$ cat config.mk
export PLATFORM = asap7
export DESIGN_NAME = mul_div_unit
export DESIGN_NICKNAME = d
export VERILOG_FILES = /design/src/rtl/mul_div_unit.sv
export SDC_FILE = /design/constraint.sdc
export NUM_CORES = 1
export LEC_CHECK = 0
export CAP_MARGIN = 10
export CORE_UTILIZATION = 60
export CORNER = BC
export DETAILED_ROUTE_END_ITERATION = 12
export DONT_BUFFER_PORTS = 1
export PLACE_DENSITY = 0.78
export SLEW_MARGIN = 20
export SYNTH_ARGS = -nofsm -noshare
export SYNTH_HDL_FRONTEND = slang
export SYNTH_SLANG_ARGS = --single-unit
$ cat constraint.sdc
# times in ps, capacitances in fF
create_clock -name CLK -period 1370 [get_ports CLK]
set_input_delay 205.5 -clock CLK [delete_from_list [all_inputs] [get_ports CLK]]
set_output_delay 205.5 -clock CLK [all_outputs]
set_load 0.5 [all_outputs]
$ cat src/rtl/mul_div_unit.sv
// Iterative multiply/divide unit that owns the HI/LO registers.
// It uses radix-2 shift-add multiply and restoring divide on operand magnitudes.
module mul_div_unit #(
    parameter int WORD_W = 32
) (
    input  logic              CLK,
    input  logic              nRST,
    input  logic              start,
    input  logic [2:0]        op,
    input  logic [WORD_W-1:0] a,
    input  logic [WORD_W-1:0] b,
    input  logic              flush,
    output logic              busy,
    output logic              done,
    output logic [WORD_W-1:0] hi,
    output logic [WORD_W-1:0] lo
);

    localparam int CNT_W = $clog2(WORD_W) + 1;

    typedef enum logic [1:0] {
        IDLE,
        RUN,
        FIX
    } state_t;

    state_t state, state_next;

    logic [CNT_W-1:0]    count;
    logic [2*WORD_W-1:0] acc;
    logic [WORD_W-1:0]   opnd;
    logic                is_div;
    logic                res_neg;
    logic                rem_neg;

    logic              req_md;
    logic              req_mthi;
    logic              req_mtlo;
    logic              signed_op;
    logic              a_neg;
    logic              b_neg;
    logic              b_zero;
    logic [WORD_W-1:0] a_mag;
    logic [WORD_W-1:0] b_mag;

    always_comb begin
        req_md   = 1'b0;
        req_mthi = 1'b0;
        req_mtlo = 1'b0;
        if (start && !flush) begin
            unique case (1'b1)
                (op[2:1] == 2'b00): req_md = 1'b1;
                (op[2:1] == 2'b01): req_md = 1'b1;
                (op == 3'b100):     req_mthi = 1'b1;
                (op == 3'b101):     req_mtlo = 1'b1;
                default: ;
            endcase
        end
    end

    assign signed_op = ~op[0];
    assign a_neg     = signed_op & a[WORD_W-1];
    assign b_neg     = signed_op & b[WORD_W-1];
    assign b_zero    = (b == '0);
    assign a_mag     = a_neg ? -a : a;
    assign b_mag     = b_neg ? -b : b;

    // One iteration of either algorithm; acc is {rem,quot} when dividing.
    logic [WORD_W:0]     mul_sum;
    logic [WORD_W:0]     div_shift;
    logic [WORD_W:0]     div_diff;
    logic [2*WORD_W-1:0] step_acc;

    always_comb begin
        mul_sum   = {1'b0, acc[2*WORD_W-1:WORD_W]}
                  + (acc[0] ? {1'b0, opnd} : '0);
        div_shift = {acc[2*WORD_W-1:WORD_W], acc[WORD_W-1]};
        div_diff  = div_shift - {1'b0, opnd};
        if (!is_div)
            step_acc = {mul_sum, acc[WORD_W-1:1]};
        else if (div_diff[WORD_W])
            step_acc = {div_shift[WORD_W-1:0], acc[WORD_W-2:0], 1'b0};
        else
            step_acc = {div_diff[WORD_W-1:0], acc[WORD_W-2:0], 1'b1};
    end

    logic [2*WORD_W-1:0] prod;
    logic [WORD_W-1:0]   quot;
    logic [WORD_W-1:0]   rem;
    logic [WORD_W-1:0]   fix_hi;
    logic [WORD_W-1:0]   fix_lo;

    always_comb begin
        prod   = res_neg ? -acc : acc;
        quot   = res_neg ? -acc[WORD_W-1:0] : acc[WORD_W-1:0];
        rem    = rem_neg ? -acc[2*WORD_W-1:WORD_W]
                         : acc[2*WORD_W-1:WORD_W];
        fix_hi = is_div ? rem  : prod[2*WORD_W-1:WORD_W];
        fix_lo = is_div ? quot : prod[WORD_W-1:0];
    end

    always_ff @(posedge CLK or negedge nRST) begin
        if (!nRST)
            state <= IDLE;
        else
            state <= state_next;
    end

    always_comb begin
        state_next = state;
        unique case (state)
            IDLE:    if (req_md) state_next = RUN;
            RUN: begin
                if (flush)
                    state_next = IDLE;
                else if (count == CNT_W'(1))
                    state_next = FIX;
            end
            FIX:     state_next = IDLE;
            default: state_next = IDLE;
        endcase
    end

    always_ff @(posedge CLK or negedge nRST) begin
        if (!nRST) begin
            busy    <= 1'b0;
            done    <= 1'b0;
            hi      <= '0;
            lo      <= '0;
            count   <= '0;
            acc     <= '0;
            opnd    <= '0;
            is_div  <= 1'b0;
            res_neg <= 1'b0;
            rem_neg <= 1'b0;
        end else begin
            busy <= (state_next != IDLE);
            done <= 1'b0;
            unique case (state)
                IDLE: begin
                    if (req_md) begin
                        count   <= CNT_W'(WORD_W);
                        is_div  <= op[1];
                        rem_neg <= a_neg;
                        if (op[1]) begin
                            acc     <= {{WORD_W{1'b0}}, a_mag};
                            opnd    <= b_mag;
                            // Divide by zero keeps the all-ones quotient.
                            res_neg <= (a_neg ^ b_neg) & ~b_zero;
                        end else begin
                            acc     <= {{WORD_W{1'b0}}, b_mag};
                            opnd    <= a_mag;
                            res_neg <= a_neg ^ b_neg;
                        end
                    end else if (req_mthi) begin
                        hi <= a;
                    end else if (req_mtlo) begin
                        lo <= a;
                    end
                end
                RUN: begin
                    if (!flush) begin
                        acc   <= step_acc;
                        count <= count - 1'b1;
                    end
                end
                FIX: begin
                    if (!flush) begin
                        hi   <= fix_hi;
                        lo   <= fix_lo;
                        done <= 1'b1;
                    end
                end
                default: ;
            endcase
        end
    end

endmodule

==> results of run 1 <==
==> layout by cell type (no fill, tap or decap), types with 13 or more instances in the layout <==
cell type,count
OR5x1,16
INVx1,186
AO221x1,22
NAND2x1,171
DFFASRHQNx1,173
AND4x1,27
OAI21x1,31
XOR2x2,30
AO31x2,13
OR4x1,29
OA21x2,158
OR2x2,54
XNOR2x2,227
AO32x1,25
AND3x1,91
AND2x2,126
TIEHIx1,173
BUFx16f,19
AO21x1,212
OR3x1,90
OA211x2,149
AOI21x1,76
MAJx2,37
NOR2x1,78
AOI211x1,16
AND5x1,18
==> critical path, delay by kind of cell (launching register included) <==
family | cells | cell delay, ps
flops | 1 | 73
compound gates | 6 | 199
fa+ha+maj | 3 | 66
simple gates | 2 | 105
==> flip-flops by register name, summed over array words and instances (netlist names) <==
signal and flops:
done 1, rem_neg 1, busy 1, acc 64, count 6, res_neg 1
hi 32, opnd 32, is_div 1, lo 32, state 2
==> power by group <==
group / total [mW] / switching, mW / internal, mW / leakage (nW)
registers: 0.427 / 0.153 / 0.274 / 20.3
clock network: 0.222 / 0.0899 / 0.132 / 6.82
logic: 1.13 / 0.515 / 0.611 / 158
==> how the worst min path moves through the flow <==
stage | start | end | cells past startpoint
after floorplan | lo[17] | lo[17] | 1
after global placement | hi[6] | hi[6] | 1
after detailed placement | hi[5] | hi[5] | 1
after CTS | lo[7] | lo[7] | 1
after global routing | lo[28] | lo[28] | 1
final | lo[21] | lo[21] | 1
==> layer usage <==
metal | vias up | track usage, %
M1 | 8022 | -
M2 | 12607 | 36.0
M3 | 2200 | 32.2
M4 | 220 | 5.63
M5 | 14 | 3.95
M6 | 0 | 0.218
M7 | - | 0
==> cell type report <==
cell class	instances	area share, %
multi-input cells	1771	67.5
flip-flops and latches	173	22.3
inverters	188	2.81
tie cells	173	2.57
clock buffers	22	2.09
well taps	160	1.59
repair buffers	15	0.823
clock inverters	10	0.317
==> cells by family after synthesis <==
kind of cell | share of synthesized area, %
and+or+nand+nor | 22.9
DFF | 23.0
buffers and inverters | 7.48
other | 0.0153
AOI/OAI and AO/OA | 30.3
xor gates and xnor gates | 14.4
adders and majority gates | 1.84
==> metrics by stage <==
| stage | utilization (%) | hold WS, ps | instance area [µm²] | setup slack, ps | power (mW) |
|---|---|---|---|---|---|
| after detailed placement | 60.7 | 39.3 | 285 | 862 | 1.53 |
| after CTS | 62.2 | 39.7 | 293 | 904 | 1.75 |
| after floorplan | - | 38.0 | 293 | 882 | 1.42 |
| after global routing | 62.5 | 40.6 | 294 | 882 | 1.82 |
| after global placement | 60.7 | 39.0 | 285 | 864 | 1.52 |
| final | 62.5 | 39.4 | 294 | 886 | 1.78 |
==> results.json, run 1 <==
{
  "status": "complete, but fails checks",
  "violations": "max-slew violations",
  "synth_top_area_cell": "DFFASRHQNx1",
  "crit_path_start_kind": "flip-flop",
  "hold_violations": 0,
  "wl_per_cell_um": 3.06,
  "multi_input_area_um2": 198,
  "synth_area_um2": 285,
  "synth_seq_cells": 173,
  "p_per_area_mw_per_mm2": 6040,
  "synth_cells": 2312,
  "grt_overflow": 0,
  "ys_seq_area_share_pct": 23.0,
  "finalCriticalPeriod_ps": 484,
  "synth-main-ff-cell": "DFFASRHQNx1",
  "ff2ff_path_depth": 11,
  "rsz0062_at_grt": "no",
  "crit_end": "acc[58]",
  "track_usage_pct": 15.9,
  "topRoutingLayerUsed": "M6",
  "leakage_nw": 185,
  "postCtsSetupBuffers": 0,
  "grt_pass1_vias": 19720,
  "worstPathMaxFanout": 19,
  "drt-total-wl_um": 7690,
  "maxSlewViolCount": 124,
  "cts_buffers": 17,
  "ioPinCount": 137,
  "placed_cells": 2476,
  "path_clk_slew_ps": 12,
  "arrival_ps": 529,
  "grt_start_max_net_pins": 174,
  "period_share_pct": 35.3,
  "die_h_um": 23.8,
  "ir_worst_vdd_v": 0.00313,
  "end_kind": "flip-flop",
  "dr.first_iter.drc_count": 823,
  "initial_core_util_pct": 60.7,
  "cts_hold_buf": 0,
  "regArea_um2": 65.6,
  "layout-drive-gt1-share_pct": 37.2,
  "synth.area.top_cells": "DFFASRHQNx1, XNOR2x2, AO21x1",
  "slowest_stage": "NAND2x1",
  "synth_top_area_share_pct": 23.0,
  "cp-startpoint": "acc[31]",
  "ant_nets": 0,
  "wl_m3_um": 3750,
  "maxCapViolations": 0,
  "area_growth_syn_to_layout_pct": 3.04,
  "finalSetupViolations": 0,
  "core_area_um2": 470,
  "stdcell_count": 2512,
  "yosysMostFrequentCell": "XNOR2x2",
  "dp_hpwl_um": 5750,
  "die_area_um2": 567,
  "rows": 80,
  "via_per_inst": 9.18,
  "cts_tree": "done",
  "clk_root_buffer_cell": "BUFx8",
  "rr_startpoint": "acc[31]",
  "drcViolationCount": 0,
  "holdCritPathClass": "reg -> reg",
  "first_pass_iters": 4,
  "cts_buffer_depth": 2,
  "clock_latency_ps": 65,
  "htree_num_levels": 4,
  "wl_m2_um": 2370,
  "syn_area_per_cell_um2": 0.123,
  "num_vias": 23063,
  "grt_first_pass_wirelength_um": 11300,
  "yosys-top-cells-count": "XNOR2x2, AO21x1, INVx1, BUFx2, DFFASRHQNx1",
  "tightest_slew_ps": 462,
  "nNetsFinal": 2412,
  "fin_worst_skew_ps": 7.85,
  "worstPathCellList": "AND2x2, FAx1, MAJx2, MAJx2, AO221x1, AO211x2, AO21x1, OAI21x1, NAND2x1, AO211x2, OA31x2",
  "fill_cells": 2441,
  "wl_m4_um": 1290,
  "r2r-end": "acc[58]",
  "diodes": 0,
  "max_freq_mhz": 2070,
  "path_class": "reg -> reg",
  "cts.sinks": 173,
  "cts_resized": 0,
  "worstPathRequired_ps": 1415,
  "tns_ps": 0,
  "synthDistinctLibCells": 44,
  "die_width_um": 23.8,
  "slowest_delay_ps": 74,
  "routabilityCongestion": 0.631,
  "rrSetupSlack_ps": 886,
  "port_buffers": 0,
  "relSlewSlack_pct": -44.4,
  "ys.warnings.count": 1,
  "async_flop_share_pct": 100
}
No activity file was read; power rests on OpenSTA's default activity.
==> inputs of run 2 (changes only) <==
==> constraint.sdc (replaced) <==
# times in ps, capacitances in fF
create_clock -name CLK -period 450 [get_ports CLK]
set_input_delay 67.5 -clock CLK [delete_from_list [all_inputs] [get_ports CLK]]
set_output_delay 67.5 -clock CLK [all_outputs]
set_load 0.5 [all_outputs]
==> results.json, run 2 (same netlist as run 1, synthesis figures left out) <==
{
  "initial_core_util_pct": 60.7,
  "wl_per_cell_um": 3.06,
  "layout_commonest_cell": "XNOR2x2",
  "first_pass_iters": 4,
  "largest_reg_flops": 64,
  "port_buffers": 0,
  "finalSetupViolations": 0,
  "die_width_um": 23.8,
  "die_area_um2": 567,
  "grt_start_max_net_pins": 122,
  "routabilityCongestion": 0.632,
  "rsz0062_at_grt": "no",
  "clk_root_buffer_cell": "BUFx8",
  "worstPathMaxFanout": 11,
  "cts_tree": "done",
  "track_usage_pct": 16.2,
  "leakage_nw": 188,
  "finalCriticalPeriod_ps": 399,
  "layout-drive-gt1-share_pct": 38.0,
  "core_area_um2": 470,
  "grt_first_pass_wirelength_um": 11400,
  "htree_num_levels": 4,
  "clock_latency_ps": 69,
  "area_growth_syn_to_layout_pct": 4.45,
  "p_per_area_mw_per_mm2": 18300,
  "hold_violations": 0,
  "via_per_inst": 9.09,
  "rows": 80,
  "arrival_ps": 448,
  "end_kind": "flip-flop",
  "dr.first_iter.drc_count": 764,
  "holdCritPathClass": "in -> async",
  "period_share_pct": 88.6,
  "num_vias": 23108,
  "worstPathRequired_ps": 499,
  "cts_buffer_depth": 2,
  "ant_nets": 0,
  "max_freq_mhz": 2510,
  "tightest_slew_ps": 200,
  "path_class": "reg -> reg",
  "ioPinCount": 137,
  "drt-total-wl_um": 7770,
  "cts_buffers": 17,
  "grt_pass1_vias": 19608,
  "tns_ps": 0,
  "status": "complete, no violations",
  "maxCapViolations": 0,
  "fin_worst_skew_ps": 11.3,
  "diodes": 0,
  "cts.sinks": 173,
  "crit_path_start_kind": "flip-flop",
  "whs_ps": 6.31,
  "grt_overflow": 0,
  "path_clk_slew_ps": 12,
  "nNetsFinal": 2442,
  "ir_worst_vdd_v": 0.0122,
  "dp_hpwl_um": 5890,
  "maxSlewViolCount": 0,
  "drcViolationCount": 0,
  "die_h_um": 23.8,
  "relSlewSlack_pct": 37.6,
  "layout_common_cells": "XNOR2x2, AO21x1, INVx1",
  "largest-register": "acc"
}
run 2: changes by cell type in the layout (fill, tap and decap cells not counted), moves of 3 or more:
cell and delta:
BUFx3 +27, INVx5 -3, CKINVDCx6p67 +6, BUFx6f +3
run 2: repair_timing:
action,4_1_cts,5_1_grt
endpoints found under the hold margin,121,0
hold buffers,3,0
setup buffers,0,0
run 2: path summary, 6_finish.rpt:
check / from / end / slack (ps) / depth (start not counted)
worst max-delay path: opnd[0] / acc[58] / 51 / 12
worst min register to register: lo[23] / lo[23] / 39 / 1
min in group CLK: a[19] / hi[19] / 18 / 3
max in group asynchronous: nRST / acc[63] / 349 / 2
worst max register to register: opnd[0] / acc[58] / 51 / 12
worst min-delay path: nRST / acc[21] / 6 / 1
run 2: power breakdown:
part	internal (mW)	switching, mW	total [mW]
clock network	0.387	0.308	0.695
registers	0.830	0.348	1.18
logic	1.88	1.69	3.57
run 2: through the flow:
step           util (%)  cell area (µm²)  power, mW  cells  setup WS, ps
2_1_floorplan         -              293       4.32   2484          5.37
3_3_place_gp       61.3              288       4.65   2506          66.1
3_5_place_dp       61.3              288       4.68   2506          60.0
4_1_cts            63.3              298       5.39   2541          58.6
5_1_grt            63.4              298       5.58   2542          46.5
6_report           63.4              298       5.44   2542          51.5
run 2: critical path: stages (launching register included):
cell and delay, ps:
DFFASRHQNx1 56, INVx1 16, AND2x2 19, FAx1 25
MAJx2 24, MAJx2 19, AO221x1 31, AO211x2 38
AO21x1 23, OAI21x1 23, NAND2x1 50, AO211x2 38
OA31x2 18
run 2: metal layers:
metal / vias up / routed length, µm / part of all wire (%) / track usage, %
M3: 2138 / 3870 / 50 / 33.4
M6: 0 / 1 / 0.013 / 0
M4: 197 / 1190 / 15 / 4.42
M1: 8082 / - / - / -
M7: - / 0 / 0 / 0
M2: 12685 / 2460 / 32 / 37.5
M5: 6 / 253 / 3.3 / 3.82
run 2: area by class of cell:
type / count / area [µm²]
clock buffer: 18 / 5.54
clock inverter: 14 / 3.53
fill: 2444 / 172
inverter: 188 / 8.25
multi-input combinational: 1771 / 198
sequential: 173 / 65.6
tap: 160 / 4.67
tie: 173 / 7.57
timing repair buffer: 45 / 4.46
==> inputs of run 3 (changes only) <==
--- a/config.mk
+++ b/config.mk
@@ -10,6 +10,7 @@
 export CORNER = BC
 export DETAILED_ROUTE_END_ITERATION = 12
 export DONT_BUFFER_PORTS = 1
+export GPL_TIMING_DRIVEN = 0
 export PLACE_DENSITY = 0.78
 export SLEW_MARGIN = 20
 export SYNTH_ARGS = -nofsm -noshare
==> results.json, run 3 (same netlist as run 1, synthesis figures left out) <==
{
  "status": "complete, no violations",
  "slowest_stage": "DFFASRHQNx1",
  "dp_slack_ps": -41.6,
  "p_per_area_mw_per_mm2": 18200,
  "finalCriticalPeriod_ps": 433,
  "layout_common_cells": "XNOR2x2, AO21x1, INVx1",
  "path_class": "reg -> reg",
  "worstPathCellList": "BUFx2, AND2x2, FAx1, MAJx2, MAJx2, AO221x1, AO211x2, AO21x1, OAI21x1, BUFx2, AND4x1, AO211x2, OA31x2",
  "largest-register": "acc",
  "seqPwrFrac_pct": 18.3,
  "comb_power_share_pct": 69.0,
  "finalSetupViolations": 0,
  "path_delay_family": "compound AO/OA/AOI/OAI gates",
  "r2r-end": "acc[58]",
  "die_area_um2": 567,
  "core_area_um2": 470,
  "setup_ws_ps": 16.9,
  "wl_m2_um": 2650,
  "hold_violations": 0,
  "netSwitchingPower_mw": 2.42,
  "die_h_um": 23.8,
  "ir_worst_vdd_v": 0.00782,
  "wl_m4_um": 1760,
  "path_clk_slew_ps": 12,
  "routabilityCongestion": 0.700,
  "layout-drive-gt1-share_pct": 41.3,
  "clock_latency_ps": 66,
  "whs_ps": 5.49,
  "wl_per_cell_um": 3.31,
  "grt_overflow": 0,
  "ioPinCount": 137,
  "rrSetupSlack_ps": 17,
  "diodes": 0,
  "worstPathRequired_ps": 497,
  "grt_first_pass_wirelength_um": 12600,
  "via_per_inst": 9.23,
  "dr.first_iter.drc_count": 798,
  "cts_buffers": 17,
  "first_pass_iters": 4,
  "area_growth_syn_to_layout_pct": 7.67,
  "p_clk_share_pct": 12.7,
  "p_int_mw": 3.18,
  "cts.sinks": 173,
  "end_kind": "flip-flop",
  "tightest_slew_ps": 245,
  "fin_worst_skew_ps": 6.61,
  "num_vias": 24759,
  "drt-total-wl_um": 8880,
  "leakage_nw": 195,
  "worstPathMaxFanout": 10,
  "maxSlewViolCount": 0,
  "rsz0062_at_grt": "no",
  "arrival_ps": 480,
  "period_share_pct": 96.2,
  "ant_nets": 0,
  "htree_num_levels": 4,
  "rr_startpoint": "acc[31]",
  "grt_start_max_net_pins": 119,
  "cts_buffer_depth": 2,
  "die_width_um": 23.8,
  "maxCapViolations": 0,
  "crit_path_start_kind": "flip-flop",
  "holdCritPathClass": "in -> async",
  "ff2ff_path_depth": 13,
  "fill_cells": 2446,
  "p_sw_share_pct": 43.3,
  "max_freq_mhz": 2310,
  "rows": 80,
  "clk_root_buffer_cell": "BUFx8",
  "cts_tree": "done",
  "dp_hpwl_um": 7050,
  "largest_reg_flops": 64,
  "relSlewSlack_pct": 23.5,
  "layout_commonest_cell": "XNOR2x2",
  "grt_pass1_vias": 20797,
  "nNetsFinal": 2581,
  "port_buffers": 0,
  "wl_m3_um": 4090,
  "critPathBufInv": 2,
  "drcViolationCount": 0,
  "totalPowerFinal_mw": 5.60,
  "slowest_delay_ps": 48,
  "track_usage_pct": 18.4,
  "initial_core_util_pct": 60.7
}
## run 3: changes by cell type in the layout (fill, tap and decap cells not counted), moves of 2 or more
cell,change
BUFx2,+172
BUFx6f,-2
BUFx3,-30
CKINVDCx8,-2
BUFx12,+2
## run 3: worst reg2reg max path, stage delays in order, from the launching register on
cell	delay, ps
DFFASRHQNx1	48
BUFx2	30
AND2x2	20
FAx1	20
MAJx2	27
MAJx2	22
AO221x1	33
AO211x2	31
AO21x1	33
OAI21x1	44
BUFx2	45
AND4x1	29
AO211x2	19
OA31x2	18
## run 3: power groups by stage
stage	clock network [mW]	logic [mW]	registers [mW]
floorplan	0	3.32	1.00
global placement	0	3.74	1.03
detailed placement	0	3.76	1.03
CTS	0.712	3.78	1.02
global route	0.733	3.95	1.03
finish	0.712	3.86	1.03
## run 3: worst max-delay path by stage
| stage | from | end | slack, ps | depth (start not counted) |
|---|---|---|---|---|
| 2_1_floorplan | acc[0] | acc[53] | 5 | 18 |
| 3_3_place_gp | acc[0] | acc[53] | -40 | 18 |
| 3_5_place_dp | acc[0] | acc[61] | -42 | 18 |
| 4_1_cts | acc[0] | acc[61] | 3 | 16 |
| 5_1_grt | acc[0] | acc[61] | 5 | 16 |
| 6_report | acc[31] | acc[58] | 17 | 13 |
## run 3: stage by stage
step	std cells	TNS (ps)	util [%]	area, µm²
4_1_cts	2675	0	65.1	306
2_1_floorplan	2484	0	-	293
6_report	2681	0	65.3	307
5_1_grt	2681	0	65.3	307
3_3_place_gp	2644	-267	63.3	298
3_5_place_dp	2644	-288	63.3	298
## run 3: routing by layer
layer / vias to the layer above / global-route usage [%] / share of wire, %
M7: - / 0.0198 / 0.023
M6: 2 / 0.142 / 0.32
M5: 29 / 5.19 / 3.9
M4: 296 / 8.86 / 20
M3: 2812 / 35.1 / 46
M2: 13260 / 41.3 / 30
M1: 8360 / - / -
## run 3: final cells by class
type                    count  area [µm²]  share of cell area (%)
plain buffers             177        13.0                    4.25
well taps                 160        4.67                    1.52
repair buffers              7       0.977                   0.318
inverters                 188        8.24                    2.68
flip-flops and latches    173        65.6                    21.4
clock buffers              21        6.18                    2.01
clock inverters            11        2.57                   0.835
tie cells                 173        7.57                    2.46
multi-input cells        1771         198                    64.6
## run 3: repair_timing
item                                    CTS  global route
hold buffers                              1             2
pin swaps                                 0             1
resized for setup                         1             4
endpoints found under the hold margin    56             1
endpoints found under the setup margin   11             6
setup buffers                             0             3
